## src/rtl/register_transfer_controller_if.sv

```systemverilog
`default_nettype none
// ============================================================================
// Module      : register_transfer_controller_if
// Description : Handshake/control bundle between the register transfer
//               controller and the processor datapath / address decoder.
//   run            - start request (sampled only while idle)
//   instruction    - opcode | rx | ry, captured when run is accepted
//   write_address  - register write address (decoder address input)
//   write_enable   - register write strobe (decoder enable input)
//   bus_source     - bus mux select: 0..2**REG_WIDTH-1 register,
//                    2**REG_WIDTH DIN, 2**REG_WIDTH+1 G
//   a_load/g_load  - A / G register load strobes
//   add_sub        - ALU operation, 0 add / 1 subtract
//   ir_load        - instruction capture strobe
//   busy/done      - not idle / final cycle of an instruction
//   illegal        - unsupported opcode pulse
// Revision    : 1.0 - initial release
// ============================================================================
interface register_transfer_controller_if #(
  parameter int REG_WIDTH = 3,
  parameter int OP_WIDTH  = 3
);
  localparam int IW = OP_WIDTH + 2 * REG_WIDTH;

  logic                 run;
  logic [IW-1:0]        instruction;
  logic [REG_WIDTH-1:0] write_address;
  logic                 write_enable;
  logic [REG_WIDTH:0]   bus_source;
  logic                 a_load;
  logic                 g_load;
  logic                 add_sub;
  logic                 ir_load;
  logic                 busy;
  logic                 done;
  logic                 illegal;

  // Controller side
  modport master (
    input  run, instruction,
    output write_address, write_enable, bus_source, a_load, g_load,
           add_sub, ir_load, busy, done, illegal
  );

  // Datapath / stimulus side
  modport slave (
    output run, instruction,
    input  write_address, write_enable, bus_source, a_load, g_load,
           add_sub, ir_load, busy, done, illegal
  );
endinterface
`default_nettype wire

```

## src/rtl/register_transfer_controller.sv

```systemverilog
`default_nettype none
// ============================================================================
// Module      : register_transfer_controller
// Description : Multi-cycle control unit for the lab processor datapath.
//               Latches an instruction (opcode | rx | ry) and sequences the
//               bus source, A/G loads, ALU operation and register write.
// Ports       : clk - rising-edge clock
//               rst - synchronous active-high reset; forces all outputs low
//               bus - register_transfer_controller_if.master (see interface)
// Revision    : 1.0 - initial release
// ============================================================================
module register_transfer_controller #(
  parameter int REG_WIDTH = 3,
  parameter int OP_WIDTH  = 3
) (
  input  logic clk,
  input  logic rst,
  register_transfer_controller_if.master bus
);
  localparam int IW = OP_WIDTH + 2 * REG_WIDTH;

  localparam logic [1:0] S_IDLE = 2'd0;
  localparam logic [1:0] S_T1   = 2'd1;
  localparam logic [1:0] S_T2   = 2'd2;
  localparam logic [1:0] S_T3   = 2'd3;

  localparam logic [OP_WIDTH-1:0] OP_MV  = OP_WIDTH'(0);
  localparam logic [OP_WIDTH-1:0] OP_MVI = OP_WIDTH'(1);
  localparam logic [OP_WIDTH-1:0] OP_ADD = OP_WIDTH'(2);
  localparam logic [OP_WIDTH-1:0] OP_SUB = OP_WIDTH'(3);

  // Bus selects just above the register range
  localparam logic [REG_WIDTH:0] SRC_DIN = {1'b1, {REG_WIDTH{1'b0}}};
  localparam logic [REG_WIDTH:0] SRC_G   = SRC_DIN + (REG_WIDTH + 1)'(1);

  logic [1:0]           r_state;
  logic [IW-1:0]        r_ir;

  logic [OP_WIDTH-1:0]  w_opcode;
  logic [REG_WIDTH-1:0] w_rx;
  logic [REG_WIDTH-1:0] w_ry;
  logic                 w_is_arith;

  logic                 w_write_enable;
  logic [REG_WIDTH:0]   w_bus_source;
  logic                 w_a_load;
  logic                 w_g_load;
  logic                 w_add_sub;
  logic                 w_ir_load;
  logic                 w_done;
  logic                 w_illegal;

  assign w_opcode   = r_ir[IW-1 -: OP_WIDTH];
  assign w_rx       = r_ir[2*REG_WIDTH-1 -: REG_WIDTH];
  assign w_ry       = r_ir[REG_WIDTH-1:0];
  assign w_is_arith = (w_opcode == OP_ADD) || (w_opcode == OP_SUB);

  // State and instruction register; IR only loads in IDLE so a held or
  // changing instruction input has no effect while busy.
  always_ff @(posedge clk) begin
    if (rst) begin
      r_state <= S_IDLE;
      r_ir    <= '0;
    end else begin
      case (r_state)
        S_IDLE: begin
          if (bus.run) begin
            r_ir    <= bus.instruction;
            r_state <= S_T1;
          end
        end
        S_T1:    r_state <= w_is_arith ? S_T2 : S_IDLE;
        S_T2:    r_state <= S_T3;
        S_T3:    r_state <= S_IDLE;
        default: r_state <= S_IDLE;
      endcase
    end
  end

  always_comb begin
    w_write_enable = 1'b0;
    w_bus_source   = '0;
    w_a_load       = 1'b0;
    w_g_load       = 1'b0;
    w_add_sub      = 1'b0;
    w_ir_load      = 1'b0;
    w_done         = 1'b0;
    w_illegal      = 1'b0;
    case (r_state)
      S_IDLE: w_ir_load = bus.run;
      S_T1: begin
        case (w_opcode)
          OP_MV: begin
            w_bus_source   = {1'b0, w_ry};
            w_write_enable = 1'b1;
            w_done         = 1'b1;
          end
          OP_MVI: begin
            w_bus_source   = SRC_DIN;
            w_write_enable = 1'b1;
            w_done         = 1'b1;
          end
          OP_ADD, OP_SUB: begin
            w_bus_source = {1'b0, w_rx};
            w_a_load     = 1'b1;
          end
          default: begin
            w_done    = 1'b1;
            w_illegal = 1'b1;
          end
        endcase
      end
      S_T2: begin
        w_bus_source = {1'b0, w_ry};
        w_g_load     = 1'b1;
        w_add_sub    = w_opcode[0];  // add=...0, sub=...1
      end
      S_T3: begin
        w_bus_source   = SRC_G;
        w_write_enable = 1'b1;
        w_done         = 1'b1;
      end
      default: ;
    endcase
  end

  // Reset is applied combinationally to the outputs as well, so nothing
  // (not even the run-derived ir_load) escapes while rst is held.
  assign bus.write_address = rst ? '0   : w_rx;
  assign bus.write_enable  = rst ? 1'b0 : w_write_enable;
  assign bus.bus_source    = rst ? '0   : w_bus_source;
  assign bus.a_load        = rst ? 1'b0 : w_a_load;
  assign bus.g_load        = rst ? 1'b0 : w_g_load;
  assign bus.add_sub       = rst ? 1'b0 : w_add_sub;
  assign bus.ir_load       = rst ? 1'b0 : w_ir_load;
  assign bus.busy          = rst ? 1'b0 : (r_state != S_IDLE);
  assign bus.done          = rst ? 1'b0 : w_done;
  assign bus.illegal       = rst ? 1'b0 : w_illegal;
endmodule
`default_nettype wire

```

## src/flat_wrapper.sv

```systemverilog
// flat-port wrapper written by rule: the top's interface ports become plain ports
module register_transfer_controller_flat 
#(
  parameter int REG_WIDTH = 3,
  parameter int OP_WIDTH  = 3
)
  (clk, rst, bus_run, bus_instruction, bus_write_address, bus_write_enable, bus_bus_source, bus_a_load, bus_g_load, bus_add_sub, bus_ir_load, bus_busy, bus_done, bus_illegal);
  register_transfer_controller_if #(.REG_WIDTH(REG_WIDTH), .OP_WIDTH(OP_WIDTH)) bus_i ();
  input  logic clk;
  input  logic rst;
  input wire logic [$bits(bus_i.run)-1:0] bus_run;
  input wire logic [$bits(bus_i.instruction)-1:0] bus_instruction;
  output wire logic [$bits(bus_i.write_address)-1:0] bus_write_address;
  output wire logic [$bits(bus_i.write_enable)-1:0] bus_write_enable;
  output wire logic [$bits(bus_i.bus_source)-1:0] bus_bus_source;
  output wire logic [$bits(bus_i.a_load)-1:0] bus_a_load;
  output wire logic [$bits(bus_i.g_load)-1:0] bus_g_load;
  output wire logic [$bits(bus_i.add_sub)-1:0] bus_add_sub;
  output wire logic [$bits(bus_i.ir_load)-1:0] bus_ir_load;
  output wire logic [$bits(bus_i.busy)-1:0] bus_busy;
  output wire logic [$bits(bus_i.done)-1:0] bus_done;
  output wire logic [$bits(bus_i.illegal)-1:0] bus_illegal;
  assign bus_i.run = bus_run;
  assign bus_i.instruction = bus_instruction;
  assign bus_write_address = bus_i.write_address;
  assign bus_write_enable = bus_i.write_enable;
  assign bus_bus_source = bus_i.bus_source;
  assign bus_a_load = bus_i.a_load;
  assign bus_g_load = bus_i.g_load;
  assign bus_add_sub = bus_i.add_sub;
  assign bus_ir_load = bus_i.ir_load;
  assign bus_busy = bus_i.busy;
  assign bus_done = bus_i.done;
  assign bus_illegal = bus_i.illegal;
  register_transfer_controller #(.REG_WIDTH(REG_WIDTH), .OP_WIDTH(OP_WIDTH)) u_core (.clk(clk), .rst(rst), .bus(bus_i));
endmodule
```

## config.mk

```make
export PLATFORM = ihp-sg13g2
export DESIGN_NAME = register_transfer_controller_flat
export DESIGN_NICKNAME = d
export VERILOG_FILES = /design/src/rtl/register_transfer_controller_if.sv /design/src/rtl/register_transfer_controller.sv /design/src/flat_wrapper.sv
export SDC_FILE = /design/constraint.sdc
export NUM_CORES = 1
export LEC_CHECK = 0
export BUFFER_PORTS_ARGS = -buffer_cell sg13g2_buf_2
export CAP_MARGIN = 20
export CORE_AREA = 20 20 83 86
export DETAILED_ROUTE_END_ITERATION = 16
export DIE_AREA = 0 0 103 106
export GPL_TIMING_DRIVEN = 0
export PLACE_DENSITY_LB_ADDON = 0.1
export SLEW_MARGIN = 20
export SYNTH_ARGS = -nofsm -noshare
export SYNTH_HDL_FRONTEND = slang
export SYNTH_SLANG_ARGS = --single-unit
```

## constraint.sdc

```tcl
create_clock -name clk -period 2.7 [get_ports clk]
set_clock_uncertainty 0.2 [all_clocks]
set_input_delay 0.54 -clock clk [delete_from_list [all_inputs] [get_ports clk]]
set_output_delay 0.54 -clock clk [all_outputs]
set_load 0.005 [all_outputs]
```

==> metrics.md, run 1 <==
| Metric | Value |
|---|---|
| Power per cell area | `around 220 nW/um^2` |
| Min-delay worst type | `register to register` |
| Overall routed net length | `2820 um` |
| WL Metal4 | `0 um` |
| Period minus WS final | `between 1500 and 2000 ps` |
| CTS tree | `built` |
| CTS Buffer Depth | `2` |
| Kind of critical path | `primary input to output port` |
| I/O pin count | `27` |
| Total power | `0.336 mW` |
| Tap Cells | `0` |
| DIE AREA | `10900 um^2` |
| Global placement routability congestion | `0.497` |
| # hold bufs at CTS | `0` |
| Number of max-fanout violations in the final report | `0` |
| Sequential share of the synthesized area | `0.447` |
| Yosys reg bits | `11` |
| Initial antenna violation count | `0` |
| Yosys warning total | `1` |
| Setup TNS | `0 ps` |
| Commonest non-fill, non-tap cell in the layout | `buf_2` |
| RSZ-0062 raised after global routing | `no` |
| Multi-input gate area | `561 um^2` |
| DP Wirelength | `roughly 2300 um` |
| First-pass GRT wire length | `around 4400 um` |
| Site Rows | `16` |
| Final period utilization | `0.695` |
| Fin. max-slew vios | `0` |
| Clock transition at path regs | `60 ps` |
| Port Buf Inserts | `25` |
| Number of max-cap violations | `0` |
| Residual DRC | `0` |
| CORE AREA | `3770 um^2` |
| Grt total ovfl | `0` |
| Final Hold Viols | `0` |
| Final Setup Violations | `0` |
| P&R area growth vs syn | `29.3%` |
| Slew @ Worst Pin | `201 ps` |
| Postcts setup bufs | `0` |
| Via count | `670` |
| Initial DRC Count | `42` |
| Die Span X | `103 um` |
| H-tree Lvls | `1` |
| Vias in the first global route | `749` |
| GR Util All Layers | `0.0375` |
| LEAKAGE | `143 nW` |
| Largest net degree at the start of global routing | `9` |
| CTS Buf Count | `3` |
| ANT cells | `0` |
| Largest cells by area after synthesis | `dfrbpq_1 (45%), nand3_1 (7.5%), a21oi_1 (6.8%)` |
| Drt first pass iters | `3` |
| Outcome | `finished, final reports clean` |
| Post-synth top area share | `0.447` |
| Clk root buf | `buf_2` |
| Most frequent cells in the layout | `buf_2 (30), inv_1 (12), dfrbpq_1 (11), tiehi (11), nand3_1 (10)` |
| Yosys top cell by area | `dfrbpq_1` |
| Post_cts resized | `0` |
| Initial Utilization | `0.320` |
| VDD IR max | `1.50 mV` |
| CP Max Fanout | `8` |
| Req. time, crit path | `1960 ps` |
| Worst path max stage delay | `170 ps` |
| Metal3 wire len | `1440 um` |
| Via density | `between 5 and 6` |
| Nets | `around 140` |
| CP Launch Type | `primary input` |
| Metal2 wire length | `between 1000 and 1500 um` |
| Worst path top cell family by delay | `buffers and inverters` |
| # fillers | `between 200 and 300` |
| Max transition margin | `0.920` |
| Avg Inst Size Synth | `13.9 um^2` |
| F_max | `533 MHz` |
| Top_reg_cell synth | `dfrbpq_1` |
| Final antenna-violating net count | `0` |
| Yosys cell types | `21` |
| Clock sink count | `11` |
| Synthesized netlist cell count | `87` |
| Worst path cell trace | `buf_2, buf_1, buf_1, nand2b_1, inv_1, buf_2` |
| CP max stage cell | `buf_1` |
| Reg area | `approximately 540 um^2` |
| Worst-Skew Late Latency | `170 ps` |
| Worst Path Buf+Inv | `5` |
| Arr. time, crit path | `1140 ps` |
| Die height | `106 um` |
| Layout cell share with drive strength beyond 1 | `0.256` |
| Avg WL per Cell | `between 20 and 25 um` |
| Post-Syn Area | `1210 um^2` |
| Critical Path End Type | `output port` |
-- cells by family after synthesis --
kind of cell / Yosys count / share of synthesized area
simple gates: 39 / 0.302
compound gates: 21 / 0.162
buf+inv: 15 / 0.0827
flops: 11 / 0.447
other cells: 1 / 0.00602
-- metrics by stage --
stage | hold slack [ps] | util | instance area (um^2) | setup slack (ps) | std cells
after floorplan | 85.2 | - | 1280 | 1100 | 97
after global placement | 106 | 0.399 | 1510 | 867 | 122
after detailed placement | 112 | 0.405 | 1530 | 826 | 125
after CTS | 130 | 0.413 | 1560 | 823 | 129
after global routing | 151 | 0.413 | 1560 | 746 | 129
final | 130 | 0.413 | 1560 | 824 | 129
-- cell type report --
class / count / area share
Buffer: 4 / 0.0256
Clock buffer: 3 / 0.0174
Clock inverter: 1 / 0.00349
Inverter: 11 / 0.0384
Multi-Input combinational cell: 60 / 0.359
Sequential cell: 11 / 0.345
Tie cell: 11 / 0.0512
Timing Repair Buffer: 28 / 0.159
-- path summary, 6_finish.rpt --
path	slack, ps	from	to	cells past startpoint
worst max register to register	1600	u_core.r_state[0]	u_core.r_ir[5]	3
worst min-delay path	130	u_core.r_ir[4]	u_core.r_ir[4]	2
worst min register to register	130	u_core.r_ir[4]	u_core.r_ir[4]	2
worst max-delay path	820	rst	bus_write_address[1]	6
-- cells in the mapped netlist, types with 3 or more instances --
cell and n:
inv_1 11, nor2_1 6, o21ai_1 9, a21oi_1 9
nand2b_1 5, a22oi_1 3, nand4_1 5, nand3_1 10
dfrbpq_1 11, or2_1 3
-- power breakdown --
group          switching, mW  internal (mW)
clock                 0.0351         0.0234
combinational         0.0218         0.0184
sequential           0.00605          0.231
-- tightest hold or removal path, stage by stage, from the launching register on --
cell and delay (ps):
dfrbpq_1 190, nand2b_1 60, a22oi_1 50
-- layer usage --
metal,vias to the layer above,GRT usage,part of all wire
Metal1,378,-,-
Metal2,292,0.0846,0.49
Metal3,0,0.0675,0.51
Metal4,0,0,0
Metal5,-,0,0
-- registers in the layout (all words and copies together), names as in the netlist --
name            count
u_core.r_state      2
u_core.r_ir         9
Power figures use the tool's default switching activity.
==> run 2, diff against run 1 <==
- ABC_AREA: default -> 1
- clock period: 2.7 -> 1.9 ns (I/O delays scaled with it)
==> metrics.md, run 2 <==
| Metric | Value |
|---|---|
| Outcome | `finished, final reports clean (unchanged)` |
| CP Max Fanout | `8 (unchanged)` |
| Largest net degree at the start of global routing | `9 (unchanged)` |
| CTS Buf Count | `3 (unchanged)` |
| Tap Cells | `0 (unchanged)` |
| Hold_ws | `97.2 ps (was 130 ps)` |
| Final non-filler cell total | `129 (unchanged)` |
| Most flops, register | `u_core.r_ir (unchanged)` |
| Final period utilization | `0.899` |
| Placed cell count | `125 (unchanged)` |
| Uppermost layer routed | `Metal4 (was Metal3)` |
| Port Buf Inserts | `26 (was 25)` |
| CP Launch Type | `register (was primary input)` |
| Power per cell area | `317 nW/um^2 (was 215 nW/um^2)` |
| CTS Buffer Depth | `2 (unchanged)` |
| Arr. time, crit path | `1130 ps (was 1140 ps)` |
| Via count | `600 (was 670)` |
| WL Metal4 | `39 um (was 0 um)` |
| Sequential share of the synthesized area | `0.470 (was 0.447)` |
| Worst path top cell family by delay | `simple AND/OR/NAND/NOR gates (was buffers and inverters)` |
| Clock transition at path regs | `70 ps (was 60 ps)` |
| Switching pwr | `0.0875 mW (was 0.0630 mW)` |
| Die Span X | `103 um (unchanged)` |
| Avg Inst Size Synth | `13.3 um^2 (was 13.9 um^2)` |
| Layout cell share with drive strength beyond 1 | `0.295 (was 0.256)` |
| Initial antenna violation count | `0 (unchanged)` |
| Final Hold Viols | `0 (unchanged)` |
| Post-synth top area share | `0.470 (was 0.447)` |
| Place WS | `177 ps (was 826 ps)` |
| Setup ws final | `192 ps (was 824 ps)` |
| Req. time, crit path | `1320 ps (was 1960 ps)` |
| Initial Utilization | `0.304 (was 0.320)` |
| Via density | `4.65 (was 5.19)` |
| VDD IR max | `2.50 mV (was 1.50 mV)` |
| Top flop regs | `u_core.r_ir x9, u_core.r_state x2 (unchanged)` |
| Worst Hold Launch | `u_core.r_ir[2] (was u_core.r_ir[4])` |
| CORE AREA | `3770 um^2 (unchanged)` |
| Setup TNS | `0 ps (unchanged)` |
| Post_cts resized | `0 (unchanged)` |
| Metal3 wire len | `1180 um (was 1440 um)` |
| Nets | `142 (unchanged)` |
| GR Util All Layers | `0.0346 (was 0.0375)` |
| Residual DRC | `0 (unchanged)` |
| Min-delay worst type | `register to register (unchanged)` |
| Drt first pass iters | `3 (unchanged)` |
| Worst-Skew Late Latency | `160 ps (was 170 ps)` |
| Internal power | `0.391 mW (was 0.273 mW)` |
| Postcts setup bufs | `0 (unchanged)` |
| Post-Syn Area | `1150 um^2 (was 1210 um^2)` |
| Critical Path End Type | `output port (unchanged)` |
| Worst path cell trace | `buf_8, buf_1, nor3_1, nand2_1, inv_1, buf_2 (was buf_2, buf_1, buf_1, nand2b_1, inv_1, buf_2)` |
| DIE AREA | `10900 um^2 (unchanged)` |
| Sequential share of power | `0.707 (was 0.706)` |
| H-tree Lvls | `1 (unchanged)` |
| DP Wirelength | `2100 um (was 2310 um)` |
| Clock power share | `0.169 (was 0.174)` |
| Kind of critical path | `register to output port (was primary input to output port)` |
| Fin. max-slew vios | `0 (unchanged)` |
| Final Setup Violations | `0 (unchanged)` |
| Global placement routability congestion | `0.523 (was 0.497)` |
| Vias in the first global route | `665 (was 749)` |
| CTS tree | `built (unchanged)` |
| Max transition margin | `0.894 (was 0.920)` |
| Yosys warning total | `1 (unchanged)` |
| Yosys reg bits | `11 (unchanged)` |
| # hold bufs at CTS | `0 (unchanged)` |
| CP Launch Point | `u_core.r_state[1] (was rst)` |
| Sw Ratio | `0.183 (was 0.188)` |
| Max FFs per register | `9 (unchanged)` |
| Die height | `106 um (unchanged)` |
| Clk root buf | `buf_2 (unchanged)` |
| Synthesized netlist cell count | `86 (was 87)` |
| Top_reg_cell synth | `dfrbpq_1 (unchanged)` |
| Period minus WS final | `1710 ps` |
| Initial DRC Count | `49 (was 42)` |
| Core Util, Final | `0.400 (was 0.413)` |
| Synth top cells by count | `inv_1 (16), nand2_1 (16), dfrbpq_1 (11) (was dfrbpq_1 (11), inv_1 (11), nand3_1 (10))` |
| Most frequent cells in the layout | `buf_2 (30), inv_1 (17), nand2_1 (16), dfrbpq_1 (11), tiehi (11) (was buf_2 (30), inv_1 (12), dfrbpq_1 (11), tiehi (11), nand3_1 (10))` |
| Metal2 wire length | `1230 um (was 1380 um)` |
| First-pass GRT wire length | `4030 um (was 4440 um)` |
| RR Startpoint | `u_core.r_state[1] (was u_core.r_state[0])` |
| I/O pin count | `27 (unchanged)` |
| Site Rows | `16 (unchanged)` |
| Worst Path Buf+Inv | `4 (was 5)` |
| RSZ-0062 raised after global routing | `no (unchanged)` |
| Yosys top cell by area | `dfrbpq_1 (unchanged)` |
| Overall routed net length | `2450 um (was 2820 um)` |
| Final antenna-violating net count | `0 (unchanged)` |
| Commonest non-fill, non-tap cell in the layout | `buf_2 (unchanged)` |
| Largest cells by area after synthesis | `dfrbpq_1 (47%), nand2_1 (10%), inv_1 (7.6%) (was dfrbpq_1 (45%), nand3_1 (7.5%), a21oi_1 (6.8%))` |
| P&R area growth vs syn | `31.6% (was 29.3%)` |
| Slew @ Worst Pin | `267 ps (was 201 ps)` |
| Avg WL per Cell | `19.0 um (was 21.8 um)` |
| ANT cells | `0 (unchanged)` |
| F_max | `585 MHz` |
| Combinational fraction of design power | `0.124 (was 0.120)` |
| Grt total ovfl | `0 (unchanged)` |
| Clock sink count | `11 (unchanged)` |
| Yosys cell types | `16 (was 21)` |
| Number of max-cap violations | `0 (unchanged)` |
| Number of max-fanout violations in the final report | `0 (unchanged)` |
| LEAKAGE | `146 nW (was 143 nW)` |
| CP max stage cell | `nor3_1 (was buf_1)` |
| Worst path max stage delay | `270 ps (was 170 ps)` |
## run 2: changes by cell type after synthesis, moves of 2 or more
cell / delta
nand2_1: +16
nand3_1: -8
inv_1: +5
nand2b_1: -5
nand4_1: -5
nand2_2: +3
nor3_1: +3
or2_1: -3
and2_1: -2
inv_2: +2
nor2b_1: -2
o21ai_1: -2
## run 2: per-layer routing
metal / vias to the layer above / track usage
Metal5: - / 0
Metal3: 8 / 0.0573
Metal2: 241 / 0.0851
Metal4: 0 / 0
Metal1: 351 / -
## run 2: cells by family (layout without fill, tap and decap cells)
logic type	count (synthesis)	count (layout)	synth area share
compound gates	19	19	0.155
buf+inv	21	54	0.130
flops	11	11	0.470
other cells	1	11	0.00633
simple gates	34	34	0.239
## run 2: power groups by stage
stage / clock (mW) / combinational (mW) / sequential [mW]
after floorplan: 0 / 0.0351 / 0.342
after global placement: 0 / 0.0581 / 0.344
after detailed placement: 0 / 0.0600 / 0.344
after CTS: 0.0852 / 0.0603 / 0.338
after global routing: 0.0915 / 0.0687 / 0.339
final: 0.0808 / 0.0594 / 0.339
## run 2: per-stage QoR
stage / cell area (um^2) / power (mW)
after global routing: 1510 / 0.499
after global placement: 1460 / 0.402
after floorplan: 1220 / 0.378
final: 1510 / 0.479
after detailed placement: 1480 / 0.404
after CTS: 1510 / 0.484
## run 2: layout make-up
class | instances | area, um^2
fillers | 255 | 2260
flip-flops and latches | 11 | 539
multi-input cells | 53 | 452
repair buffers | 29 | 258
inverters | 18 | 102
tie cells | 11 | 79.8
plain buffers | 3 | 47.2
clock buffers | 3 | 27.2
clock inverters | 1 | 5.44
## run 2: final timing paths
path | to | slack (ps) | cells after the start
setup / recovery | bus_a_load | 190 | 6
hold / removal | u_core.r_ir[2] | 100 | 2
setup reg to reg | u_core.r_ir[0] | 560 | 8
hold reg to reg | u_core.r_ir[2] | 100 | 2
## run 2: worst min-delay path, cell delays in order, from the launching register on
cell and delay, ps:
dfrbpq_1 190, inv_1 30, a21oi_1 50
